[src/rtl/booth_pkg.sv]
// booth_pkg: shared definitions for the sequential Booth multiplier.
//   state_t         controller FSM states (IDLE, STEP, DONE)
//   BOOTH_SUB/ADD   {Q[0],Qm1} pair codes selecting subtract / add of M
//   BOOTH_W_DEFAULT default operand width
package booth_pkg;

  typedef enum logic [1:0] {
    IDLE = 2'd0,
    STEP = 2'd1,
    DONE = 2'd2
  } state_t;

  localparam logic [1:0] BOOTH_SUB = 2'b10;
  localparam logic [1:0] BOOTH_ADD = 2'b01;

  localparam int unsigned BOOTH_W_DEFAULT = 4;

endpackage

[src/rtl/booth_step.sv]
// booth_step: one combinational radix-2 Booth step.
// Adds or subtracts M into A as selected by {Q[0],Qm1}, then arithmetic-shifts
// {A,Q,Qm1} right by one bit.
//   a        [W:0]    partial-product high part (W+1 bits)
//   q        [W-1:0]  multiplier / low product bits
//   qm1               previously shifted-out multiplier bit
//   m        [W:0]    sign-extended multiplicand
//   a_next, q_next, qm1_next   register values after the step
module booth_step
  import booth_pkg::*;
#(
  parameter int W = BOOTH_W_DEFAULT
) (
  input  logic [W:0]   a,
  input  logic [W-1:0] q,
  input  logic         qm1,
  input  logic [W:0]   m,
  output logic [W:0]   a_next,
  output logic [W-1:0] q_next,
  output logic         qm1_next
);

  logic [W:0] sum;

  always_comb begin
    sum = a;
    unique case ({q[0], qm1})
      BOOTH_SUB: sum = a - m;
      BOOTH_ADD: sum = a + m;
      default:   sum = a;
    endcase
  end

  // Arithmetic shift of the concatenation {sum, q, qm1}.
  assign a_next   = {sum[W], sum[W:1]};
  assign q_next   = {sum[0], q[W-1:1]};
  assign qm1_next = q[0];

endmodule

[src/rtl/booth_seq_ctrl.sv]
// booth_seq_ctrl: multi-cycle radix-2 Booth signed multiplier sequencer.
// Accepts an operand pair on a valid/ready handshake, performs one Booth step
// per clock through a single booth_step datapath, and presents the 2W-bit
// signed product on a valid/ready handshake.
//   clk, rst_n            clock, asynchronous active-low reset
//   in_valid / in_ready   operand handshake (in_ready high only in IDLE)
//   m, q      [W-1:0]     signed multiplicand / multiplier, sampled on accept
//   out_valid / out_ready product handshake (out_valid high only in DONE)
//   p         [2W-1:0]    signed product m*q, zero outside DONE
//   busy                  high in STEP or DONE
// Optional macro BOOTH_EARLY_TERM_EN: finish in one cycle once the remaining
// multiplier bits and Qm1 are all equal (no further adds needed).
module booth_seq_ctrl #(
  parameter int W = booth_pkg::BOOTH_W_DEFAULT
) (
  input  logic             clk,
  input  logic             rst_n,
  input  logic             in_valid,
  output logic             in_ready,
  input  logic [W-1:0]     m,
  input  logic [W-1:0]     q,
  output logic             out_valid,
  input  logic             out_ready,
  output logic [2*W-1:0]   p,
  output logic             busy
);
  import booth_pkg::*;

  localparam int CW = $clog2(W + 1);

  state_t         state_r, state_n;
  logic [W:0]     a_r, a_n;
  logic [W:0]     m_r, m_n;
  logic [W-1:0]   q_r, q_n;
  logic           qm1_r, qm1_n;
  logic [CW-1:0]  cnt_r, cnt_n;

  logic [W:0]     st_a;
  logic [W-1:0]   st_q;
  logic           st_qm1;

  booth_step #(.W(W)) u_step (
    .a        (a_r),
    .q        (q_r),
    .qm1      (qm1_r),
    .m        (m_r),
    .a_next   (st_a),
    .q_next   (st_q),
    .qm1_next (st_qm1)
  );

`ifdef BOOTH_EARLY_TERM_EN
  // The low cnt_r bits of Q are the ones not yet examined; if they all match
  // Qm1, every remaining step is a pure shift and can be collapsed.
  logic                uniform;
  logic signed [2*W:0] ext_sh;

  always_comb begin
    uniform = 1'b1;
    for (int unsigned i = 0; i < W; i++) begin
      if (i < 32'(cnt_r) && q_r[i] != qm1_r) uniform = 1'b0;
    end
  end

  assign ext_sh = $signed({a_r, q_r}) >>> cnt_r;
`endif

  always_ff @(posedge clk or negedge rst_n) begin
    if (!rst_n) begin
      state_r <= IDLE;
      a_r     <= '0;
      m_r     <= '0;
      q_r     <= '0;
      qm1_r   <= 1'b0;
      cnt_r   <= '0;
    end else begin
      state_r <= state_n;
      a_r     <= a_n;
      m_r     <= m_n;
      q_r     <= q_n;
      qm1_r   <= qm1_n;
      cnt_r   <= cnt_n;
    end
  end

  always_comb begin
    state_n = state_r;
    a_n     = a_r;
    m_n     = m_r;
    q_n     = q_r;
    qm1_n   = qm1_r;
    cnt_n   = cnt_r;
    unique case (state_r)
      IDLE: begin
        if (in_valid) begin
          a_n     = '0;
          m_n     = {m[W-1], m};
          q_n     = q;
          qm1_n   = 1'b0;
          cnt_n   = CW'(W);
          state_n = STEP;
        end
      end
      STEP: begin
`ifdef BOOTH_EARLY_TERM_EN
        if (uniform) begin
          // Qm1 already equals the bits shifted past it, so it is left as is.
          a_n     = ext_sh[2*W:W];
          q_n     = ext_sh[W-1:0];
          cnt_n   = '0;
          state_n = DONE;
        end else begin
`else
        begin
`endif
          a_n   = st_a;
          q_n   = st_q;
          qm1_n = st_qm1;
          cnt_n = cnt_r - CW'(1);
          if (cnt_r == CW'(1)) state_n = DONE;
        end
      end
      DONE: begin
        if (out_ready) state_n = IDLE;
      end
      default: state_n = IDLE;
    endcase
  end

  assign in_ready  = (state_r == IDLE);
  assign out_valid = (state_r == DONE);
  assign busy      = (state_r != IDLE);
  assign p         = (state_r == DONE) ? {a_r[W-1:0], q_r} : '0;

endmodule

[config.mk]
export PLATFORM = asap7
export DESIGN_NAME = booth_seq_ctrl
export DESIGN_NICKNAME = d
export VERILOG_FILES = /design/src/rtl/booth_pkg.sv /design/src/rtl/booth_step.sv /design/src/rtl/booth_seq_ctrl.sv
export SDC_FILE = /design/constraint.sdc
export NUM_CORES = 1
export LEC_CHECK = 0
export BUFFER_PORTS_ARGS = -buffer_cell BUFx2_ASAP7_75t_R
export CAP_MARGIN = 5
export CORE_MARGIN = 0.5
export CORE_UTILIZATION = 60
export CORNER = BC
export CTS_CLUSTER_SIZE = 20
export DETAILED_ROUTE_END_ITERATION = 8
export PLACE_DENSITY = 0.86
export SYNTH_ARGS = -nofsm -noshare
export SYNTH_HDL_FRONTEND = slang
export SYNTH_SLANG_ARGS = --single-unit
[constraint.sdc]
# times in ps, capacitances in fF
create_clock -name clk -period 740 [get_ports clk]
set_clock_uncertainty 15 [all_clocks]
set_input_delay 148 -clock clk [delete_from_list [all_inputs] [get_ports clk]]
set_output_delay 148 -clock clk [all_outputs]
set_load 3 [all_outputs]
# Yosys cells after proc, flatten, opt, wreduce, memory -nomap -nowiden
# Index checks and enable logic that the tools add are counted.
# W data, S select, Z words.
dict set report totals {
  ff_bits 19
  in_bits 12
  word_cells 37
}
dict set report classes {
  add_sub_neg 3
  n_eq_ne 8
  n_mux 14
  reduce_logical 6
}
# op count
set ops {}
lappend ops {{$pmux W5 S2} 2}
lappend ops {{$mux W8} 1}
lappend ops {{$pmux W4 S2} 1}
lappend ops {{$mux W2} 3}
lappend ops {{$pmux W2 S3} 1}
lappend ops {{$pmux W3 S2} 1}
lappend ops {{$add A5 B5 Y5} 1}
lappend ops {{$mux W5} 1}
lappend ops {{$sub A5 B5 Y5} 1}
lappend ops {{$eq A2 B1 Y1 const B} 2}
lappend ops {{$eq A2 B2 Y1 const B} 2}
lappend ops {{$mux W4} 1}
lappend ops {{$ne A2 B2 Y1 const B} 2}
lappend ops {{$reduce_and A2 Y1} 2}
lappend ops {{$reduce_bool A2 Y1} 2}
lappend ops {{$eq A3 B1 Y1 const B} 1}
lappend ops {{$mux W3} 1}
lappend ops {{$reduce_and A3 Y1} 1}
lappend ops {{$sub A3 B1 Y3 const B} 1}
lappend ops {{$logic_not A2 Y1} 1}
lappend ops {{$ne A2 B1 Y1 const B} 1}
lappend ops {{$pmux W1 S2} 1}
lappend ops {{$mux W1} 1}

# Depth between registers and ports, before layout
# Gate-level depths: netlist of the first run.
dict set report depth {
  ltp_word 3
  ltp_mapped 9
  mapped_depth_nobuf 9
}

# Modules after synthesis
# From an unflattened synthesis of the first run, not the netlist that was laid out.
dict set report hier_totals {
  cells_unflattened 134
  hier_area_um2 18.371
}
# module cells_each n_inst area_per_inst_um2 seq_area_each_um2
set modules_own_cells {}
lappend modules_own_cells {booth_seq_ctrl 98 1 13.953 7.203}
lappend modules_own_cells {booth_step 36 1 4.418 0.000}

# Worst setup path before layout of the first run
# Ideal clock, no wire load.
dict set report synth_timing {
  kind {register to output}
  from {register state_r[1]}
  to {output port p[1]}
  required_time_ps 577.0
  arrival_ps 119.7
  stages_incl_launch_ff 5
  setup_slack_ps 457.3
  path_cell_list {DFFASRHQNx1 > BUFx6f > INVx1 > NAND2x1 > NOR2x1}
}
dict set report synth_between {
  elab_chain_len 2
}
# item line_no
set synth_lines {}
lappend synth_lines {{start, declared} booth_seq_ctrl.sv:31} ;# state_t state_r, state_n;
lappend synth_lines {{start signal, assigned} booth_seq_ctrl.sv:77} ;# state_r <= state_n;
lappend synth_lines {{$eq A2 B2 Y1} booth_seq_ctrl.sv:133} ;# assign p = (state_r == DONE) ? {a_r[W-1:0], q_r} : '0;
lappend synth_lines {{$mux W8} booth_seq_ctrl.sv:133}
lappend synth_lines {{end, declared} booth_seq_ctrl.sv:24} ;# output logic [2*W-1:0] p,
# Every way passes these cells.

# Worst setup path after layout of the first run
dict set report layout_timing {
  from {register state_r[1]}
  to {output port p[4]}
}
# The elaborated chain is that of the path after synthesis.

==> metrics.txt, run 1 <==
Via-to-Cell Ratio=6.149; Die Height=6.334 microns; Die ar.=40.12 sq um; non-filler cells, final=between 150 and 200; largest net degree at the start of global routing=19; flop-to-flop setup slack=459 ps; ANT nets after route=0; Crit path required time=577 ps; Cell Pwr Density=15720 nW/um^2; P&R area growth vs syn=18.70%; Avg Cell Area, Syn=0.1435 sq um; worst r2r src=q_r[0]; commonest non-fill, non-tap cell in the layout=BUFx2; Distinct cells, synth=28; share of cells above drive strength 1=29.94%; Post-synth ARST share=100.0%; Worst R2R End=a_r[2]; Final Cycle Share=between 40% and 50%; CP max FO=8; Seq/Total Area, Yosys=about two fifths; Post-Syn Instances=~120; headroom to the max-slew limit=76.52%; CTS Buf Count=3; Yosys top cell area share=39.97%; RSZ-0062 raised after global routing=false; post-cts resize count=0; Util after Layout=74.65%; synth top area cells=DFFASRHQNx1 40%, NOR2x1 5.1%, AO21x1 4.6%, AND3x1 4.1%, NAND2x1 4.1%; leakage=9.626 nW; HP Class=flip-flop to flip-flop; DRT Pass-1 Iters=2; Yosys reg bits=18; DRC violations left=0; ys flop type=DFFASRHQNx1; root buffer cell=BUFx2; Cells after DPL=191; Crit Path Class=flip-flop to output pin; hold path start=q_r[3]; via count=1199; Clock Tree Buf Depth=2; Tot Pwr=between 300 and 400 uW; Fin. Hold Viols=0; Ys Warns=1; Maximum Capacitance Violations=0; Wirelength per Cell=1.467 microns; CTS tree=built; Max Fclk=2813 MHz; min Tclk post-route=about 360 ps; Placer Congestion=0.5268; crit end category=output pin; Slew Viols, Final=0; first-pass GRT wire length=489 microns; later-pin clock latency in the skew report=33 ps; hold-fix buffers at CTS=0; worst r2r path cells=8; vias in the first global route=between 1000 and 1500; Rows=19; Startpoint Class=flip-flop; synthesized cell area=17.07 sq um; port bufs=22; nets=approximately 170; Worst Hold End=q_r[3]; post-synth top area cell=DFFASRHQNx1; Top Ports=23; H-tree depth=1; Sink Count=18; drt total wl=286 microns; die width=~6.3 microns; number of DRC markers in iteration 0=21; setup_tns=0 ps; final setup fails=0; Hold WS=approximately 28 ps; Initial Util=62.89%; CP Data Arrival Time=193 ps; remaining global-route overflow=0; Reg clk slew, reported paths=23 ps; Worst-Margin Slew=between 70 and 80 ps; status=finished clean; hold depth=1; Final HPWL DP=between 200 and 250 microns; postcts setup bufs=0; Peak supply drop=6.077 mV; n_diodes=0; CORE AREA=27.15 sq um; most frequent cells in the layout=25 x BUFx2, 18 x DFFASRHQNx1, 18 x TIEHIx1; global-route usage over all layers=under 10%
synth_stat cells, types with 4 or more instances:
cell          n
AO21x1        9
OR3x1         4
OAI21x1       5
NAND2x1       8
AND3x1        8
AOI21x1       4
XNOR2x1       4
NOR2x1       10
DFFASRHQNx1  18
BUFx6f        4
INVx1        12
OA21x2        5
registers in the layout, indices dropped and copies added (netlist names):
signal and count:
a_r 4, m_r 4, q_r 4, cnt_r 3, state_r 2, qm1_r 1
cells by family (layout without fill, tap and decap cells):
family          count (synthesis)  in the layout  synth area share (%)
compound gates                 35             35                 22.97
simple gates                   35             35                 17.93
buf+inv                        19             40                 7.857
flops                          18             18                 39.97
xor+xnor                        8              8                 7.857
fa+ha+maj                       3              3                 3.160
other cells                     1             18                0.2562
power breakdown:
part,switching (mW),total (mW),internal [mW]
Sequential,0.0319,0.0968,0.0649
Combinational,0.0948,0.199,0.104
Clock,0.0116,0.0232,0.0116
Total,0.138,0.319,0.180
worst max path at each step:
stage / startpoint / endpoint / depth (start not counted)
6_report: state_r[1] / p[4] / 4
3_5_place_dp: state_r[1] / p[1] / 4
5_1_grt: state_r[1] / p[4] / 4
3_3_place_gp: state_r[1] / p[2] / 4
2_1_floorplan: state_r[1] / p[1] / 4
4_1_cts: state_r[1] / p[1] / 4
layer usage:
metal  track usage (%)  share of wire, %  wire [microns]
M2               20.42                29              84
M3               19.59                56             159
M4               2.169                11              31
M5               3.507               3.8              11
M6                   0                 0               0
M7                   0                 0               0
cell type report:
| cell class | instances | area [sq um] |
|---|---|---|
| clock buffers | 4 | 0.3937 |
| multi-input cells | 81 | 8.865 |
| repair buffers | 22 | 1.604 |
| well taps | 38 | 1.108 |
| flip-flops and latches | 18 | 6.823 |
| tie cells | 18 | 0.7873 |
| inverters | 14 | 0.6853 |
| fillers | 159 | 6.882 |
metrics by stage:
step / cell area [sq um] / worst slack (ps)
finish: 20.27 / 384.4
global route: 20.27 / 375.9
CTS: 20.27 / 385.1
detailed placement: 19.87 / 424.9
global placement: 19.87 / 428.3
floorplan: 17.82 / 457.3
critical path, cell delays in order (launching register included):
cell         delay, ps
DFFASRHQNx1         65
INVx1               24
NAND2x1             36
NOR2x1              13
BUFx2               19
(Power assumes the default switching activity.)
==> run 2: changes to the inputs <==
Settings changed: CORE_UTILIZATION 60 to 50, PLACE_DENSITY 0.86 to 0.76.
Clock period 740 ps to 290 ps, I/O delays scaled along.
==> run 2 against run 1 <==
Against the previous run: cell count rose by 3.1%; global-route usage is 1.3 points lower; critical path depth did not move; cell area up 1.4%; first-iteration DRC count rose by 52%; core utilization decreased by 12 points; flip-flop and latch count did not move; register-to-register slack got worse by 430 ps; clock power increased to 2.5 times the previous value.
==> metrics.txt, run 2 (synthesis results as in run 1) <==
status=finished clean (unchanged); nets=174 (was 172); CP Buf/Inv Count=2 (unchanged); postcts setup bufs=0 (unchanged); slowest CP cell=DFFASRHQNx1 (unchanged); CP max FO=8 (unchanged); Slew Viols, Final=0 (unchanged); most frequent cells in the layout=25 x BUFx2, 18 x DFFASRHQNx1, 18 x TIEHIx1 (unchanged); Cell Pwr Density=39920 nW/um^2 (was 15720 nW/um^2); Final HPWL DP=232 microns (was 222.4 microns); worst r2r src=m_r[0] (was q_r[0]); H-tree depth=1 (unchanged); Register Area=6.823 sq um (unchanged); drt total wl=291 microns (was 286 microns); largest net degree at the start of global routing=19 (unchanged); Initial Util=52.11% (was 62.89%); final worst slack=18.92 ps (was 384.4 ps); clock power share=7.2% (was 7.3%); Clock Tree Buf Depth=2 (unchanged); crit end category=output pin (unchanged); number of DRC markers in iteration 0=32 (was 21); headroom to the max-slew limit=76.00% (was 76.52%); Combinational Power Share=64.0% (was 62.4%); n_diodes=0 (unchanged); HP Class=input pin to flip-flop (was flip-flop to flip-flop); die width=6.843 microns (was 6.334 microns); DRC violations left=0 (unchanged); critical path, cell by cell=INVx1 > NAND2x1 > NOR2x1 > BUFx2 (unchanged); port bufs=22 (unchanged); RSZ-0062 raised after global routing=false (unchanged); Max Fclk=3689 MHz; Die Height=6.843 microns (was 6.334 microns); root buffer cell=BUFx2 (unchanged); leakage=9.769 nW (was 9.626 nW); Post-DP Area=20.16 sq um (was 19.87 sq um); setup_tns=0 ps (unchanged); Final Cycle Share=93.47%; Peak supply drop=19.16 mV (was 6.077 mV); final setup fails=0 (unchanged); Crit Path Class=flip-flop to output pin (unchanged); via count=1213 (was 1199); Wirelength per Cell=1.448 microns (was 1.467 microns); Setup WS pre-CTS=29.94 ps (was 424.9 ps); first-pass GRT wire length=495 microns (was 489 microns); Rows=21 (was 19); hold path start=out_ready (was q_r[3]); Flop pwr share=28.8% (was 30.4%); share of cells above drive strength 1=30.82% (was 29.94%); Crit path required time=217 ps (was 577 ps); Reg clk slew, reported paths=23 ps (about the same); switching share of power=43.20% (was 43.40%); hold-fix buffers at CTS=0 (unchanged); Via-to-Cell Ratio=6.035 (was 6.149); Die ar.=46.83 sq um (was 40.12 sq um); top flop regs=a_r x4, m_r x4, q_r x4 (unchanged); Startpoint Class=flip-flop (unchanged); Crit path max-delay family=flip-flops (unchanged); later-pin clock latency in the skew report=33 ps (about the same); remaining global-route overflow=0 (unchanged); post-cts resize count=0 (unchanged); CORE AREA=32.76 sq um (was 27.15 sq um); global-route usage over all layers=7.994% (was 9.314%); NetSw=354.6 uW (was 138.2 uW); Top Ports=23 (unchanged); CTS Buf Count=3 (unchanged); area of the multi-input gates=8.865 sq um (unchanged); ANT nets after route=0 (unchanged); # fillers=188 (was 159); P_int=466.1 uW (was 180.3 uW); CP Data Arrival Time=198 ps (was 193 ps); Maximum Capacitance Violations=0 (unchanged); cell area after layout=20.56 sq um (was 20.27 sq um); P&R area growth vs syn=20.41% (was 18.70%); commonest non-fill, non-tap cell in the layout=BUFx2 (unchanged); slowest stage delay, CP=65 ps (about the same); Worst setup startpoint=state_r[1] (unchanged); DRT Pass-1 Iters=2 (unchanged); CTS tree=built (unchanged); vias in the first global route=1194 (was 1139); Placer Congestion=0.4751 (was 0.5268); Fin. Hold Viols=0 (unchanged); min Tclk post-route=271.1 ps; Sink Count=18 (unchanged); Worst-Margin Slew=76.79 ps (was 75.15 ps)
-- run 2: worst register-to-register path, stage delays in order (launching register included) --
cell	delay, ps
DFFASRHQNx1	58
AO21x1	23
XNOR2x2	24
FAx1	25
FAx1	27
XNOR2x2	30
XNOR2x1	17
OR3x1	21
AO32x1	22
-- run 2: per-stage QoR --
stage | cells | hold slack (ps) | utilization, % | total power [mW]
final | 201 | 12.20 | 62.75 | 0.8207
after global routing | 201 | 11.20 | 62.75 | 0.8481
after CTS | 201 | 11.61 | 62.75 | 0.8210
after detailed placement | 197 | 27.18 | 61.55 | 0.7631
after global placement | 197 | 25.89 | 61.55 | 0.7519
after floorplan | 136 | 24.78 | - | 0.7226
-- run 2: worst paths after layout --
kind,to,slack (ps),cells after the start
max,p[3],19,4
min,state_r[1],12,2
max reg2reg,a_r[2],27,8
min reg2reg,q_r[3],28,1
max in group asynchronous,m_r[1],234,1
min in group asynchronous,m_r[3],14,1
-- run 2: area by class of cell --
type                    instances  share of cell area [%]
clock buffers                   4                   1.915
multi-input cells              81                   43.12
tie cells                      18                   3.830
flip-flops and latches         18                   33.19
well taps                      42                   5.957
repair buffers                 24                   8.652
inverters                      14                   3.333
-- run 2: per-layer routing --
layer	global-route usage [%]	wire length, microns	share of wire, %
M7	0	0	0
M6	0	0	0
M5	2.271	10	3.4
M4	1.908	19	6.5
M3	17.50	157	54
M2	17.30	103	35
-- run 2: power groups by stage --
stage	Combinational, mW	Sequential (mW)	Clock (mW)
2_1_floorplan	0.499	0.223	0
3_3_place_gp	0.513	0.239	0
3_5_place_dp	0.523	0.240	0
4_1_cts	0.524	0.237	0.0600
5_1_grt	0.544	0.241	0.0625
6_report	0.525	0.237	0.0588
==> run 3: changes to the inputs <==
Settings changed: CORE_UTILIZATION 50 to 35, PLACE_DENSITY 0.76 to not set.
==> run 3 against run 2 <==
Against the previous run: cell count rose by 4.5%; sequential power fell by 2%; via count fell by 2.6%; first-iteration DRC count rose by 72%; largest power group unchanged; flip-flop and latch count did not move; die area rose by 36%; core utilization fell by 18 points; combinational power barely moved; maximum frequency rose by 2.9%; worst setup slack improved by 7.6 ps; power fell by 0.23%.
==> metrics.txt, run 3 (synthesis results as in run 1) <==
global-route usage over all layers=6.226% (was 7.994%); Fin. Hold Viols=0 (unchanged); Cell Pwr Density=39220 nW/um^2 (was 39920 nW/um^2); n_diodes=0 (unchanged); CORE AREA=46.66 sq um (was 32.76 sq um); drt total wl=300 microns (was 291 microns); Crit path required time=217 ps (about the same); headroom to the max-slew limit=75.70% (was 76.00%); share of cells above drive strength 1=31.25% (was 30.82%); port bufs=22 (unchanged); status=finished clean (unchanged); CTS tree=built (unchanged); area of the multi-input gates=8.865 sq um (unchanged); Flop pwr share=28.4% (was 28.8%); Util after Layout=44.75% (was 62.75%); nets=175 (was 174); Combinational Power Share=64.3% (was 64.0%); Initial Util=36.59% (was 52.11%); postcts setup bufs=0 (unchanged); Peak supply drop=5.544 mV (was 19.16 mV); largest net degree at the start of global routing=19 (unchanged); later-pin clock latency in the skew report=33 ps (about the same); DRT Pass-1 Iters=3 (was 2); wire length on M3=164 microns (was 157 microns); ANT nets after route=0 (unchanged); M4 wire length=16 microns (was 19 microns); Max Fclk=3795 MHz (was 3689 MHz); leakage=9.907 nW (was 9.769 nW); P&R area growth vs syn=22.29% (was 20.41%); post-cts resize count=0 (unchanged); critical path, cell by cell=NAND2x1 > NOR2x1 > BUFx2 (was INVx1 > NAND2x1 > NOR2x1 > BUFx2); HP Class=input pin to flip-flop (unchanged); setup_tns=0 ps (unchanged); final setup fails=0 (unchanged); # fillers=247 (was 188); min Tclk post-route=263.5 ps (was 271.1 ps); Top Layer Used=M5 (unchanged); Wirelength per Cell=1.429 microns (was 1.448 microns); hold-fix buffers at CTS=0 (unchanged); number of DRC markers in iteration 0=55 (was 32); commonest non-fill, non-tap cell in the layout=BUFx2 (unchanged); slowest stage delay, CP=73 ps (was 65 ps); first-pass GRT wire length=509 microns (was 495 microns); RSZ-0062 raised after global routing=false (unchanged); Register Area=6.823 sq um (unchanged); die width=7.984 microns (was 6.843 microns); Slew Viols, Final=0 (unchanged); Rows=25 (was 21); DRC violations left=0 (unchanged); H-tree depth=1 (unchanged); Setup WS pre-CTS=33.10 ps (was 29.94 ps); Final Cycle Share=90.85% (was 93.47%); Die ar.=63.74 sq um (was 46.83 sq um); P_int=467.9 uW (was 466.1 uW); wire length on M2=106 microns (was 103 microns); Top Ports=23 (unchanged); CP Data Arrival Time=190 ps (was 198 ps); clock power share=7.3% (was 7.2%); Clock Tree Buf Depth=2 (unchanged); via count=1181 (was 1213); Reg clk slew, reported paths=23 ps (about the same); vias in the first global route=1190 (was 1194); Worst-Margin Slew=77.75 ps (was 76.79 ps); most frequent cells in the layout=25 x BUFx2, 18 x DFFASRHQNx1, 18 x TIEHIx1 (unchanged); Crit Path Class=flip-flop to output pin (unchanged); Tot Pwr=818.8 uW (was 820.7 uW); switching share of power=42.85% (was 43.20%); crit end category=output pin (unchanged); Via-to-Cell Ratio=5.624 (was 6.035); Maximum Capacitance Violations=0 (unchanged); Crit path max-delay family=flip-flops (unchanged); Sink Count=18 (unchanged); CTS Buf Count=3 (unchanged); Startpoint Class=flip-flop (unchanged); final worst slack=26.53 ps (was 18.92 ps); cell area after layout=20.88 sq um (was 20.56 sq um); Die Height=7.984 microns (was 6.843 microns); CP max FO=9 (was 8); top flop regs=a_r x4, m_r x4, q_r x4 (unchanged); Final HPWL DP=241.8 microns (was 232 microns); Placer Congestion=0.4789 (was 0.4751); root buffer cell=BUFx2 (unchanged); CP Buf/Inv Count=1 (was 2); NetSw=350.9 uW (was 354.6 uW); remaining global-route overflow=0 (unchanged); slowest CP cell=DFFASRHQNx1 (unchanged); Post-DP Area=20.48 sq um (was 20.16 sq um)
==> run 3: worst register-to-register path, stage delays in order (launching register included) <==
cell	delay, ps
DFFASRHQNx1	57
AO21x1	22
XNOR2x2	23
FAx1	24
FAx1	27
XNOR2x2	30
XNOR2x1	17
OR3x1	21
AO32x1	21
==> run 3: metal layers <==
metal / track usage (%) / vias up
M1: - / 454
M6: 0 / 0
M7: 0 / -
M2: 12.75 / 658
M4: 1.336 / 21
M5: 2.470 / 0
M3: 13.45 / 48
==> run 3: path summary, 6_finish.rpt <==
path	to	slack, ps	cells after the start	startpoint
max reg2reg	a_r[2]	31	8	m_r[0]
max	p[2]	27	3	state_r[0]
min reg2reg	q_r[3]	27	1	q_r[3]
min in group asynchronous	m_r[3]	14	1	rst_n
min	state_r[1]	12	2	out_ready
max in group asynchronous	q_r[2]	234	1	rst_n
==> run 3: per-stage QoR <==
step           hold WS [ps]  instances
3_5_place_dp          26.55        206
6_report              11.68        210
5_1_grt               10.49        210
3_3_place_gp          25.95        206
2_1_floorplan         24.78        136
4_1_cts               11.20        210
==> run 3: power by group through the flow <==
stage / logic (mW) / clock network [mW] / registers (mW)
2_1_floorplan: 0.499 / 0 / 0.223
3_3_place_gp: 0.522 / 0 / 0.236
3_5_place_dp: 0.528 / 0 / 0.237
4_1_cts: 0.529 / 0.0604 / 0.233
5_1_grt: 0.550 / 0.0627 / 0.238
6_report: 0.526 / 0.0594 / 0.233
==> run 3: final cells by class <==
class                           instances  share of cell area, %
Multi-Input combinational cell         81                  42.46
Sequential cell                        18                  32.68
Timing Repair Buffer                   25                  8.939
Tap cell                               50                  6.983
Tie cell                               18                  3.771
Inverter                               14                  3.282
Clock buffer                            4                  1.885
